[src/rtl/uart_rpt_ctrl.sv]
// uart_rpt_ctrl: schedules periodic/event status frames onto one UART transmitter with snapshot and idle gap
module uart_rpt_ctrl #(
  parameter int unsigned PERIOD_CLKS = 4_000_000,
  parameter int unsigned FRAME_CLKS  = 829_233,
  parameter int unsigned GAP_CLKS    = 4167
) (
  input  logic       i_clk,
  input  logic       i_res,
  input  logic       i_en,
  input  logic       i_evt_req,
  input  logic       i_ovr_clr,
  input  logic [7:0] i_reg_1,
  input  logic [7:0] i_reg_2,
  input  logic [7:0] i_reg_3,
  input  logic [7:0] i_reg_4,
  input  logic [7:0] i_reg_5,
  input  logic [7:0] i_reg_6,
  output logic       o_tx_en,
  output logic [7:0] o_reg_1,
  output logic [7:0] o_reg_2,
  output logic [7:0] o_reg_3,
  output logic [7:0] o_reg_4,
  output logic [7:0] o_reg_5,
  output logic [7:0] o_reg_6,
  output logic       o_evt_ack,
  output logic       o_frame_done,
  output logic       o_busy,
  output logic       o_overrun
);
  typedef enum logic [1:0] {IDLE, SEND, GAP} state_t;
  state_t state;
  logic [23:0] per_cnt, frm_cnt;
  logic per_pend, evt_pend, wrap, start;
  always_comb begin
    wrap  = i_en && per_cnt == 24'(PERIOD_CLKS - 1);
    start = state == IDLE && i_en && (per_pend || evt_pend);
  end
  // one counter serves both the frame and the gap; it restarts at each state change
  always_ff @(posedge i_clk) begin
    if (i_res) begin
      state        <= IDLE;
      per_cnt      <= '0;
      frm_cnt      <= '0;
      per_pend     <= 1'b0;
      evt_pend     <= 1'b0;
      o_tx_en      <= 1'b0;
      o_evt_ack    <= 1'b0;
      o_frame_done <= 1'b0;
      o_busy       <= 1'b0;
      o_overrun    <= 1'b0;
      o_reg_1      <= '0;
      o_reg_2      <= '0;
      o_reg_3      <= '0;
      o_reg_4      <= '0;
      o_reg_5      <= '0;
      o_reg_6      <= '0;
    end else begin
      per_cnt      <= (!i_en || wrap) ? '0 : per_cnt + 24'd1;
      per_pend     <= wrap || (per_pend && !start);
      evt_pend     <= i_evt_req || (evt_pend && !start);
      o_overrun    <= (wrap && per_pend) || (o_overrun && !i_ovr_clr);
      o_evt_ack    <= start && evt_pend;
      o_frame_done <= 1'b0;
      case (state)
        IDLE: if (start) begin
          state   <= SEND;
          o_tx_en <= 1'b1;
          o_busy  <= 1'b1;
          frm_cnt <= '0;
          o_reg_1 <= i_reg_1;
          o_reg_2 <= i_reg_2;
          o_reg_3 <= i_reg_3;
          o_reg_4 <= i_reg_4;
          o_reg_5 <= i_reg_5;
          o_reg_6 <= i_reg_6;
        end
        SEND: if (!i_en || frm_cnt == 24'(FRAME_CLKS - 1)) begin
          state        <= GAP;
          o_tx_en      <= 1'b0;
          o_frame_done <= i_en;
          frm_cnt      <= '0;
        end else begin
          frm_cnt <= frm_cnt + 24'd1;
        end
        GAP: if (frm_cnt == 24'(GAP_CLKS - 1)) begin
          state   <= IDLE;
          o_busy  <= 1'b0;
          frm_cnt <= '0;
        end else begin
          frm_cnt <= frm_cnt + 24'd1;
        end
        default: state <= IDLE;
      endcase
    end
  end
endmodule

[config.mk]
export PLATFORM = ihp-sg13g2
export DESIGN_NAME = uart_rpt_ctrl
export DESIGN_NICKNAME = d
export VERILOG_FILES = /design/src/rtl/uart_rpt_ctrl.sv
export SDC_FILE = /design/constraint.sdc
export NUM_CORES = 1
export LEC_CHECK = 0
export BUFFER_PORTS_ARGS = -buffer_cell sg13g2_buf_2
export CAP_MARGIN = 20
export CORE_UTILIZATION = 56
export DETAILED_ROUTE_END_ITERATION = 12
export HOLD_SLACK_MARGIN = 0.06
export PLACE_DENSITY = 0.82
export SYNTH_ARGS = -nofsm -noshare
export SYNTH_HDL_FRONTEND = slang
export SYNTH_SLANG_ARGS = --single-unit
[constraint.sdc]
create_clock -name i_clk -period 1.5 [get_ports i_clk]
set_input_delay 0.075 -clock i_clk [delete_from_list [all_inputs] [get_ports i_clk]]
set_output_delay 0.075 -clock i_clk [all_outputs]
set_load 0.02 [all_outputs]
**Yosys cells after proc, flatten, opt, wreduce, memory -nomap -nowiden**

Cells that the tools add are included.

- Register bits: 105
- Input port bits: 53
- Output and inout bits: 53
- Word-level logic and storage cells: 69

- Add/sub/neg operators: 2
- Equal/unequal tests: 8
- Multiplexer cells: 13
- Bitwise logic cells: 2
- Reductions and logical operators: 28

Operators by type and width:

| cell | count |
|---|---|
| 2-to-1 mux 24 bit | 3 |
| one-hot mux 24 bit (3 select lines) | 1 |
| adder 24 x 1 -> 24 bit, second input constant | 2 |
| == test 24 x 13 -> 1 bit, second input constant | 1 |
| == test 24 x 20 -> 1 bit, second input constant | 1 |
| == test 24 x 22 -> 1 bit, second input constant | 1 |
| AND reduction 3 bit | 3 |
| logical AND 1 bit | 8 |
| logical OR 1 bit | 6 |
| 2-to-1 mux 2 bit | 3 |
| != test 2 bit, second input constant | 3 |
| one-hot mux 2 bit (3 select lines) | 1 |
| one-hot mux 1 bit (2 select lines) | 2 |
| AND reduction 2 bit | 2 |
| nonzero test 2 bit | 2 |
| zero test 1 bit | 3 |
| 2-to-1 mux 1 bit | 3 |
| nonzero test 3 bit | 1 |
| OR reduction 3 bit | 1 |
| == test 2 x 1 -> 1 bit, second input constant | 1 |
| == test 2 bit, second input constant | 1 |
| zero test 2 bit | 1 |
| NOT 1 bit | 2 |
| OR reduction 2 bit | 1 |

**Depth between registers and ports, before layout**

Gate-level depths: netlist of run 1.

- Word-level depth: 6
- Depth in mapped cells: 9
- Depth with buffers taken out: 5

**Least setup slack after synthesis of run 1**

No wires, ideal clock.

- Kind: reg2reg
- From: register frm_cnt[17]
- To: register frm_cnt[10]
- Library setup time: 0.120 ns
- Arrival: 1.193 ns
- Data required time: 1.380 ns
- Setup slack: 0.186 ns
- Cell stages (with the launch flop): 8
- Path buffers: 2
- Period minus slack after synthesis: 1.314 ns
- Cells stage by stage: dfrbpq_1 > buf_4 > or4_1 > nor4_2 > nand4_1 > a221oi_1 > buf_2 > nor2_1

- Word-level cells in the longest chain between the ends: 4
- Elaborated cells between the ends (all ways): 6
- Classes of those cells: eq/ne: 2; mux: 3; reduce/logical: 1

Ends and longest elaborated chain:

| item | RTL line | source |
|---|---|---|
| start: declaration | 32 | `logic [23:0] per_cnt, frm_cnt;` |
| start signal: assignment | 83 | `frm_cnt <= frm_cnt + 24'd1;` |
| start signal: assignment | 90 | `frm_cnt <= frm_cnt + 24'd1;` |
| == test 24 x 20 -> 1 bit | 77 | `SEND: if (!i_en \|\| frm_cnt == 24'(FRAME_CLKS - 1)) begin` |
| logical OR 1 bit | 77 |  |
| 2-to-1 mux 24 bit | 77 |  |
| one-hot mux 24 bit (3 select lines) (*) | 64 | `case (state)` |

Every way passes the cells marked *; elsewhere a longest branch is shown, timed or not.
A chain may end at the register's enable or synchronous reset.

**Final worst setup path of run 1**

- From: register frm_cnt[2]
- To: register frm_cnt[16]

- Word-level cells in the longest chain between the ends: 4
- Elaborated cells between the ends (all ways): 7
- Classes of those cells: add/sub: 1; eq/ne: 2; mux: 3; reduce/logical: 1

Ends and longest elaborated chain:

| item | RTL line |
|---|---|
| parallel branches: the longest is 3 deep, another holds adder 24 x 1 -> 24 bit | -- |
| one-hot mux 24 bit (3 select lines) (*) | 64 |

Every way passes the cells marked *.

==> results of run 1 <==
[critical path, delay by kind of cell (launching register included)]
kind / cells / cell delay [ns]
simple gates: 5 / 0.90
flops: 1 / 0.24
buf+inv: 1 / 0.13
[cell usage in the layout (no fill, tap or decap), drive strengths merged, types with 4 or more instances in the layout]
cell type,count
a21oi,64
buf,179
dfrbpq,105
dlygate4sd3,52
inv,22
nand2,122
nand2b,5
nand3,29
nand4,27
nor2,51
nor2b,5
nor3,11
nor4,19
o21ai,8
or4,4
tiehi,105
xnor2,18
xor2,21
[logic make-up after synthesis]
family	share of synthesized area
and+or+nand+nor	0.264
DFF	0.548
AOI/OAI and AO/OA	0.0764
buffers and inverters	0.0506
xor gates and xnor gates	0.0603
other	0.000773
[worst max-delay path by stage]
stage | cells after the start | to | start | slack (ns)
after floorplan | 7 | frm_cnt[10]$_SDFFE_PP0P_ | frm_cnt[17]$_SDFFE_PP0P_ | 0.19
after global placement | 6 | frm_cnt[11]$_SDFFE_PP0P_ | frm_cnt[8]$_SDFFE_PP0P_ | 0.09
after detailed placement | 6 | frm_cnt[3]$_SDFFE_PP0P_ | frm_cnt[8]$_SDFFE_PP0P_ | 0.07
after CTS | 6 | frm_cnt[3]$_SDFFE_PP0P_ | frm_cnt[20]$_SDFFE_PP0P_ | 0.05
after global routing | 6 | frm_cnt[3]$_SDFFE_PP0P_ | frm_cnt[4]$_SDFFE_PP0P_ | -0.02
final | 6 | frm_cnt[16]$_SDFFE_PP0P_ | frm_cnt[2]$_SDFFE_PP0P_ | 0.11
[power groups by stage]
stage	clock network, W	logic [W]	registers (W)
2_1_floorplan	0	0.000169	0.00397
3_3_place_gp	0	0.000328	0.00394
3_5_place_dp	0	0.000334	0.00394
4_1_cts	0.00151	0.000419	0.00390
5_1_grt	0.00161	0.000488	0.00391
6_report	0.00149	0.000452	0.00391
[metrics by stage]
step | util | setup slack (ns)
floorplan | - | 0.186
global placement | 0.690 | 0.0892
detailed placement | 0.690 | 0.0695
CTS | 0.769 | 0.0520
global route | 0.771 | -0.0233
finish | 0.771 | 0.114
[area by class of cell]
cell class                      count  area [sq um]
Tie cell                          105           762
Sequential cell                   105          5140
Timing Repair Buffer              214          2230
Fill cell                         618          3700
Clock buffer                       17           392
Multi-Input combinational cell    404          3760
Inverter                           15          81.6
Clock inverter                      7          38.1
[layer usage]
metal | global-route usage | up-vias | wire [microns]
Metal1 | - | 2485 | -
Metal2 | 0.293 | 2398 | 11600
Metal3 | 0.149 | 235 | 8590
Metal4 | 0.0120 | 0 | 1490
Metal5 | 0 | - | 0
[sequential cells by signal, indices dropped and copies added (netlist names)]
name	cells
per_pend	1
evt_pend	1
per_cnt	24
o_reg_5	8
o_reg_6	8
o_reg_2	8
o_reg_4	8
frm_cnt	24
o_tx_en	1
o_evt_ack	1
state	2
o_frame_done	1
o_busy	1
o_overrun	1
o_reg_3	8
o_reg_1	8
[synth_stat cells]
cell / n
a21o_1: 3
a21oi_1: 64
a221oi_1: 1
a22oi_1: 1
and2_1: 2
and3_1: 3
and4_1: 2
buf_1: 35
buf_2: 9
buf_4: 4
dfrbpq_1: 105
inv_1: 15
nand2_1: 122
nand2b_1: 5
nand3_1: 29
nand3b_1: 2
nand4_1: 27
nor2_1: 51
nor2b_1: 5
nor3_1: 11
nor4_1: 16
nor4_2: 3
o21ai_1: 8
or2_1: 3
or3_1: 3
or4_1: 4
tiehi: 1
xnor2_1: 18
xor2_1: 21
[timing repair]
action,CTS,global route
setup buffers,0,3
hold buffers,52,0
endpoints found under the setup margin,0,11
hold endpoints to repair,56,0
==> run metrics, run 1 <==
CP peak stage delay=0.35 ns; worst reg2reg path startpoint=frm_cnt[2]$_SDFFE_PP0P_; HP Start=i_evt_req; minimum clock period=1.39 ns; layout net count=915; Power Dens Cells=471 nW/um^2; worst hold stages=4; final hold vios=0; Rows=33; Worst-Skew Late Latency=0.34 ns; Final Skew=0.00269 ns; Cell Count, Final, Fillers Out=867; Core ar.=16100 sq um; # diodes=0; post-DP HPWL=13600 microns; CTS sink cnt=105; Required @ worst endpoint=1.72 ns; CP Cell Sequence=nand4_1 > or4_1 > buf_1 > nor4_1 > nand3_1 > nand3_1; first-pass iteration count of the detailed router=5; Cell Int Power=0.00489 W; hold slack=0.276 ns; Crit Path Category=flop to flop; Top Ports=106; PortBufs=105; drt initial violations=414; NetSw=0.000962 W; Yosys top cell by area=dfrbpq_1; final setup fails=0; Hold Path Sink=evt_pend$_SDFF_PP0_; slowest CP cell=or4_1; maximum buffer depth of the clock tree=2; Placer Congestion=0.447; Remaining DRCs=0; Die ar.=27000 sq um; max-fanout violation count=1; Root Driver=buf_4; Sw Ratio=0.164; CP startpoint kind=flop; Pwr Total=0.00585 W; Seq pwr share=0.668; final instance area=12400 sq um; critical path endpoint category=flop; logic gate share of total power=0.077; sequential cell area fraction in the yosys report=0.548; Clock Power Share=0.255; Synth Register Bits=105; post-synth cell types=29; ratio of cells with drive above 1 in the final layout=0.152; max cap viols=0; Hold WC Path Type=input pin to flop; Synth Instances=573; cts bufs inserted=17; Leakage=321 nW; Pins Over Slew Limit=0; warnings from Yosys=1; cell area after synthesis=9390 sq um; Worst Path Arrival=1.60 ns; Avg WL per Cell=24.9 microns; crit share post-route=0.924; Die H=164 microns; Reg2Reg Setup Slack=0.11 ns; htree depth=4; CTS tree=built; tap cells=0; Placed Area=11100 sq um; DP Cell Count=788; die width=164 microns; CP Max Fanout=7; first-pass GRT wire length=33600 microns; Antenna Nets Post-Route=0; failing checks=max-fanout violations; Max Freq=722 MHz; R2R cell count=6; setup TNS=0 ns; Total GRT Usage=0.109; Avg Cell Area, Syn=16.4 sq um; Reg2Reg Capture Point=frm_cnt[16]$_SDFFE_PP0P_; top-area cell type share of the netlist area=0.548; synth top area cells=dfrbpq_1 55%, nand2_1 9.4%, a21oi_1 6.2%, nor2_1 3.9%, xor2_1 3.2%; vias=5118; post-cts resize count=0; Worst-Margin Slew=0.336 ns; VDD IR max=10.3 mV; grt total ovfl=0; number of vias per cell=5.90; pin count of the biggest net entering global routing=17; Area Overhead vs Synth=32.2%; final WL=21600 microns; clk slew on worst S/H paths=0.04 ns; status=finished with violations; initial antenna violation count=0; max_slew headroom=0.866; most used cell, CP=nand3_1; Starting Density=0.583; number of global-route vias before repair=4944
No activity file was read; power rests on OpenSTA's default activity.
==> run 2: changes to the inputs <==
--- a/config.mk
+++ b/config.mk
@@ -8,4 +8,5 @@
 export BUFFER_PORTS_ARGS = -buffer_cell sg13g2_buf_2
 export CAP_MARGIN = 20
+export CORE_MARGIN = 20
 export CORE_UTILIZATION = 56
 export DETAILED_ROUTE_END_ITERATION = 12
==> constraint.sdc (replaced) <==
create_clock -name i_clk -period 1.5 [get_ports i_clk]
set_input_delay 0.15 -clock i_clk [delete_from_list [all_inputs] [get_ports i_clk]]
set_output_delay 0.15 -clock i_clk [all_outputs]
set_load 0.02 [all_outputs]
==> run 2 against run 1 <==
Compared with the run above: the flow still finishes with violations (max-fanout violations); global-route usage is 0.21 points lower; clock skew grew 0.0060 ns; via count fell by 0.72%; maximum frequency shrank 0.10%; sequential cell count unchanged; largest cell class unchanged; sequential power hardly changed; die area up 6.2%.
==> run metrics, run 2 (same netlist as run 1, synthesis figures left out) <==
status=finished with violations; failing checks=max-fanout violations; Worst Path Arrival=1.61 ns (about the same); Critical Path Sink=frm_cnt[19]$_SDFFE_PP0P_; die width=169 microns (+3.0%); PortBufs=105 (unchanged); Antenna Nets Post-Route=0 (unchanged); R2R cell count=7 (+1); tap cells=0 (unchanged); pin count of the biggest net entering global routing=17 (unchanged); Reg2Reg Capture Point=frm_cnt[19]$_SDFFE_PP0P_; layout filler cell count=640 (+3.6%); Area Overhead vs Synth=32.4%; post-DP HPWL=14300 microns (+4.8%); crit share post-route=0.925 (+0.000967); Avg WL per Cell=26.0 microns (+4.1%); area of the multi-input gates=3780 sq um (+0.68%); critical path endpoint category=flop; VDD IR max=9.97 mV (-3.3%); NetSw=0.00100 W (+4.3%); setup ws final=0.113 ns (-0.00145 ns); Placed Area=11100 sq um (about the same); worst reg2reg path startpoint=frm_cnt[2]$_SDFFE_PP0P_; final hold vios=0 (unchanged); Required @ worst endpoint=1.72 ns (about the same); Core ar.=16100 sq um (unchanged); logic gate share of total power=0.077 (about the same); first-pass iteration count of the detailed router=4 (-1); first-pass GRT wire length=34700 microns (+3.3%); slowest CP cell=or4_1; htree depth=4 (unchanged); initial antenna violation count=0 (unchanged); CP Max Fanout=6 (-1); max_slew headroom=0.859 (-0.00725); Seq. cell area=5140 sq um (unchanged); Worst-Skew Late Latency=0.35 ns (about the same); CTS sink cnt=105 (unchanged); clk slew on worst S/H paths=0.04 ns (about the same); final setup fails=0 (unchanged); Starting Density=0.583 (unchanged); CP Cell Sequence=nand4_1 > buf_2 > or4_1 > buf_1 > or4_1 > nand4_1 > nand3_1; Metal3 wire len=8850 microns (+3.1%); HP Start=i_res; layout net count=915 (unchanged); max cap viols=0 (unchanged); Hold WC Path Type=input pin to flop; number of vias per cell=5.86 (-0.72%); final WL=22500 microns (+4.1%); cts bufs inserted=17 (unchanged); Remaining DRCs=0 (unchanged); max-fanout violation count=1 (unchanged); Pwr Total=0.00589 W (+0.69%); critical path startpoint=frm_cnt[2]$_SDFFE_PP0P_; Top Ports=106 (unchanged); Metal4 wire len=1710 microns (+15%); Final Skew=0.00873 ns (+0.00604 ns); Reg2Reg Setup Slack=0.11 ns (about the same); grt total ovfl=0 (unchanged); Sw Ratio=0.170 (+0.00593); Pins Over Slew Limit=0 (unchanged); maximum buffer depth of the clock tree=2 (unchanged); Placer Congestion=0.556 (+24%); CTS tree=built; Power Dens Cells=474 nW/um^2 (+0.56%); minimum clock period=1.39 ns (+0.00145 ns); worst slack, placed=0.0843 ns (+0.0148 ns); Total GRT Usage=0.107 (-0.00211); Clock Power Share=0.260 (+0.005); # diodes=0 (unchanged); Worst-Margin Slew=0.354 ns (+0.0182 ns); Regs by FF count=frm_cnt: 24 flops, per_cnt: 24 flops; Leakage=315 nW (-2.0%); Seq pwr share=0.663 (-0.005); Cell Int Power=0.00489 W (about the same); CP peak stage delay=0.26 ns (-0.09 ns); drt initial violations=410 (-0.97%); Rows=33 (unchanged); Crit Path Category=flop to flop; number of global-route vias before repair=4891 (-1.1%); vias=5081 (-0.72%); most common cell after layout, fill and taps aside=nand2_1; ratio of cells with drive above 1 in the final layout=0.156 (+0.00346); Die H=169 microns (+3.0%); Max Freq=721 MHz (-0.10%); CP startpoint kind=flop; Root Driver=buf_4; Metal2 wire length=11900 microns (+3.2%); most frequent cells in the layout=121 x nand2_1, 111 x buf_2, 105 x dfrbpq_1, 105 x tiehi, 64 x a21oi_1; Die ar.=28700 sq um (+6.2%); final instance area=12400 sq um (+0.13%)
run 2: cell types whose count changed in the layout (fill, tap and decap cells not counted):
cell / previous run / this run
buf_1: 50 / 51
nand2_2: 0 / 1
nor4_2: 3 / 5
dlygate4sd3_1: 52 / 51
nand2_1: 122 / 121
nor4_1: 16 / 14
run 2: final cells by class:
cell class              count  area share
clock buffers              17      0.0315
inverters                  15     0.00657
multi-input cells         404       0.305
tie cells                 105      0.0613
repair buffers            214       0.179
flip-flops and latches    105       0.414
clock inverters             7     0.00307
run 2: power groups by stage:
| stage | sequential (W) | combinational, W | clock [W] |
|---|---|---|---|
| 6_report | 0.00390 | 0.000454 | 0.00153 |
| 4_1_cts | 0.00390 | 0.000422 | 0.00152 |
| 5_1_grt | 0.00390 | 0.000491 | 0.00165 |
| 3_3_place_gp | 0.00394 | 0.000330 | 0 |
| 3_5_place_dp | 0.00394 | 0.000339 | 0 |
| 2_1_floorplan | 0.00397 | 0.000169 | 0 |
run 2: how the worst min path moves through the flow:
stage                     slack, ns  cells past startpoint                      end
after global routing           0.13                      3     o_evt_ack$_SDFF_PP0_
after floorplan                0.24                      2      evt_pend$_SDFF_PP0_
after detailed placement       0.29                      2  o_reg_3[3]$_SDFFE_PP0P_
after CTS                      0.13                      3     o_evt_ack$_SDFF_PP0_
final                          0.14                      4    state[0]$_SDFFE_PP0P_
after global placement         0.29                      2  o_reg_4[1]$_SDFFE_PP0P_
run 2: per-stage QoR:
stage               hold slack (ns)   util  setup TNS (ns)  cells
floorplan                     0.245      -               0    677
global placement              0.285  0.689               0    787
detailed placement            0.290  0.689               0    787
CTS                           0.130  0.767               0    862
global route                  0.133  0.772        -0.00982    867
finish                        0.143  0.772               0    867
run 2: per-layer routing:
| metal | GRT usage | part of all wire | vias up |
|---|---|---|---|
| Metal5 | 0 | 0.0010 | - |
| Metal4 | 0.00899 | 0.076 | 3 |
| Metal3 | 0.143 | 0.39 | 255 |
| Metal2 | 0.296 | 0.53 | 2338 |
| Metal1 | - | - | 2485 |
run 2: worst max-delay path, delay by kind of cell (launching register included):
kind                   cells  cell delay (ns)
AND/OR/NAND/NOR            5             0.75
flip-flops                 1             0.24
buffers and inverters      2             0.27
run 2: repair_timing:
action	CTS	global route
hold buffers	51	0
endpoints found under the hold margin	51	0
setup buffers	0	5
resized for setup	0	4
endpoints found under the setup margin	0	14
==> run 3: changes to the inputs <==
- CORE_MARGIN: 20 -> 22
==> run 3 against run 2 <==
Compared with the run above: the flow still finishes with violations (max-fanout violations); clock power about the same; sequential share of layout area increased by 0.26 points; worst hold slack better by 0.15 ns; total power shrank 0.17%; clock skew is 0.0019 ns lower; combinational power fell by 1%; clock-buffer cell count did not move; register-to-register slack worse by 0.02 ns; utilization decreased by 2.7 points; maximum frequency decreased by 1.4%; critical endpoint is now frm_cnt[21]$_SDFFE_PP0P_.
==> run metrics, run 3 (same netlist as run 1, synthesis figures left out) <==
status=finished with violations; failing checks=max-fanout violations; critical path endpoint category=flop; tap cells=0 (unchanged); ratio of cells with drive above 1 in the final layout=0.150 (-0.00571); VDD IR max=11.1 mV (+11%); Placed Area=11100 sq um (-0.28%); grt total ovfl=0 (unchanged); Max Freq=711 MHz (-1.4%); die width=173 microns (+2.4%); Hold WC Path Type=flop to flop; postcts setup bufs=0 (unchanged); CP Max Fanout=6 (unchanged); Die H=173 microns (+2.4%); maximum buffer depth of the clock tree=2 (unchanged); vias=5026 (-1.1%); Leakage=349 nW (+11%); Rows=34 (+3.0%); Starting Density=0.566 (-0.0171); Worst-Margin Slew=0.421 ns (+0.0667 ns); Total GRT Usage=0.0972 (-0.00985); post-DP HPWL=14400 microns (+0.70%); max_slew headroom=0.832 (-0.0266); first-pass GRT wire length=33700 microns (-2.7%); CP startpoint kind=flop; Required @ worst endpoint=1.71 ns (about the same); final setup fails=0 (unchanged); number of global-route vias before repair=4895 (+0.082%); Regs by FF count=frm_cnt: 24 flops, per_cnt: 24 flops; Root Driver=buf_4; # diodes=0 (unchanged); Placer Congestion=0.587 (+5.5%); Final Skew=0.00687 ns (-0.00187 ns); most frequent cells in the layout=122 x nand2_1, 108 x buf_2, 105 x dfrbpq_1, 105 x tiehi, 64 x a21oi_1; Area Overhead vs Synth=31.6%; most common cell after layout, fill and taps aside=nand2_1; CTS tree=built; Die ar.=30100 sq um (+4.8%); Pins Over Slew Limit=0 (unchanged); Worst-Skew Late Latency=0.34 ns (about the same); Antenna Nets Post-Route=0 (unchanged); final WL=21700 microns (-3.6%); crit share post-route=0.938 (+0.0130); htree depth=4 (unchanged); CTS sink cnt=105 (unchanged); Top Ports=106 (unchanged); Crit Path Category=flop to flop; Remaining DRCs=0 (unchanged); final hold vios=0 (unchanged); minimum clock period=1.41 ns (+0.0196 ns); Core ar.=16600 sq um (+3.0%); initial antenna violation count=0 (unchanged); drt initial violations=358 (-13%); first-pass iteration count of the detailed router=4 (unchanged); Avg WL per Cell=25.2 microns (-2.8%); final instance area=12300 sq um (-0.63%); pin count of the biggest net entering global routing=17 (unchanged); PortBufs=105 (unchanged); Power Dens Cells=476 nW/um^2 (+0.46%); Pwr Total=0.00588 W (-0.17%); layout filler cell count=686 (+7.2%); setup TNS=0 ns (unchanged); max-fanout violation count=1 (unchanged); max cap viols=0 (unchanged); clk slew on worst S/H paths=0.04 ns (about the same); RSZ-0062 raised after global routing=false; cts bufs inserted=17 (unchanged); Worst Path Arrival=1.62 ns (about the same); layout net count=908 (-0.77%); number of vias per cell=5.84 (-0.28%)
[run 3: path summary, 6_finish.rpt]
path	start	endpoint	slack (ns)	cells after the start
worst max-delay path	frm_cnt[0]$_SDFFE_PP0P_	frm_cnt[21]$_SDFFE_PP0P_	0.09	5
worst min-delay path	o_reg_5[0]$_SDFFE_PP0P_	o_reg_5[0]$_SDFFE_PP0P_	0.30	2
worst min register to register	o_reg_5[0]$_SDFFE_PP0P_	o_reg_5[0]$_SDFFE_PP0P_	0.30	2
worst max register to register	frm_cnt[0]$_SDFFE_PP0P_	frm_cnt[21]$_SDFFE_PP0P_	0.09	5
[run 3: cell type report]
cell class	instances	area, sq um	area share
clock inverters	7	38.1	0.00309
flip-flops and latches	105	5140	0.417
tie cells	105	762	0.0617
inverters	15	81.6	0.00661
repair buffers	207	2170	0.176
clock buffers	17	392	0.0317
multi-input cells	404	3760	0.305
[run 3: power breakdown]
group | internal (W) | total (W) | switching [W]
clock network | 0.000819 | 0.00153 | 0.000710
registers | 0.00387 | 0.00390 | 0.0000321
logic | 0.000196 | 0.000449 | 0.000253
total | 0.00489 | 0.00588 | 0.000995
[run 3: metal layers]
| metal | up-vias | GRT usage | share of wire | wire length (microns) |
|---|---|---|---|---|
| Metal1 | 2474 | - | - | - |
| Metal2 | 2345 | 0.270 | 0.55 | 12000 |
| Metal3 | 207 | 0.130 | 0.39 | 8380 |
| Metal4 | 0 | 0.00658 | 0.061 | 1330 |
| Metal5 | - | 0 | 0 | 0 |
[run 3: repair_timing]
action | 4_1_cts | 5_1_grt
hold buffers | 52 | 0
setup endpoints to repair | 0 | 2
hold endpoints to repair | 51 | 0
gates resized for setup | 0 | 1
[run 3: worst max-delay path, stage by stage (launching register included)]
cell and delay (ns):
dfrbpq_1 0.24, nand4_1 0.24, or4_1 0.34, nor4_1 0.21
nand4_1 0.18, o21ai_1 0.07
[run 3: per-stage QoR]
stage	hold slack, ns	util	instances	setup WS, ns
after floorplan	0.245	-	677	0.186
final	0.298	0.744	860	0.0931
after global placement	0.285	0.667	784	0.180
after global routing	0.319	0.744	860	0.00203
after CTS	0.300	0.744	860	0.117
after detailed placement	0.290	0.667	784	0.138
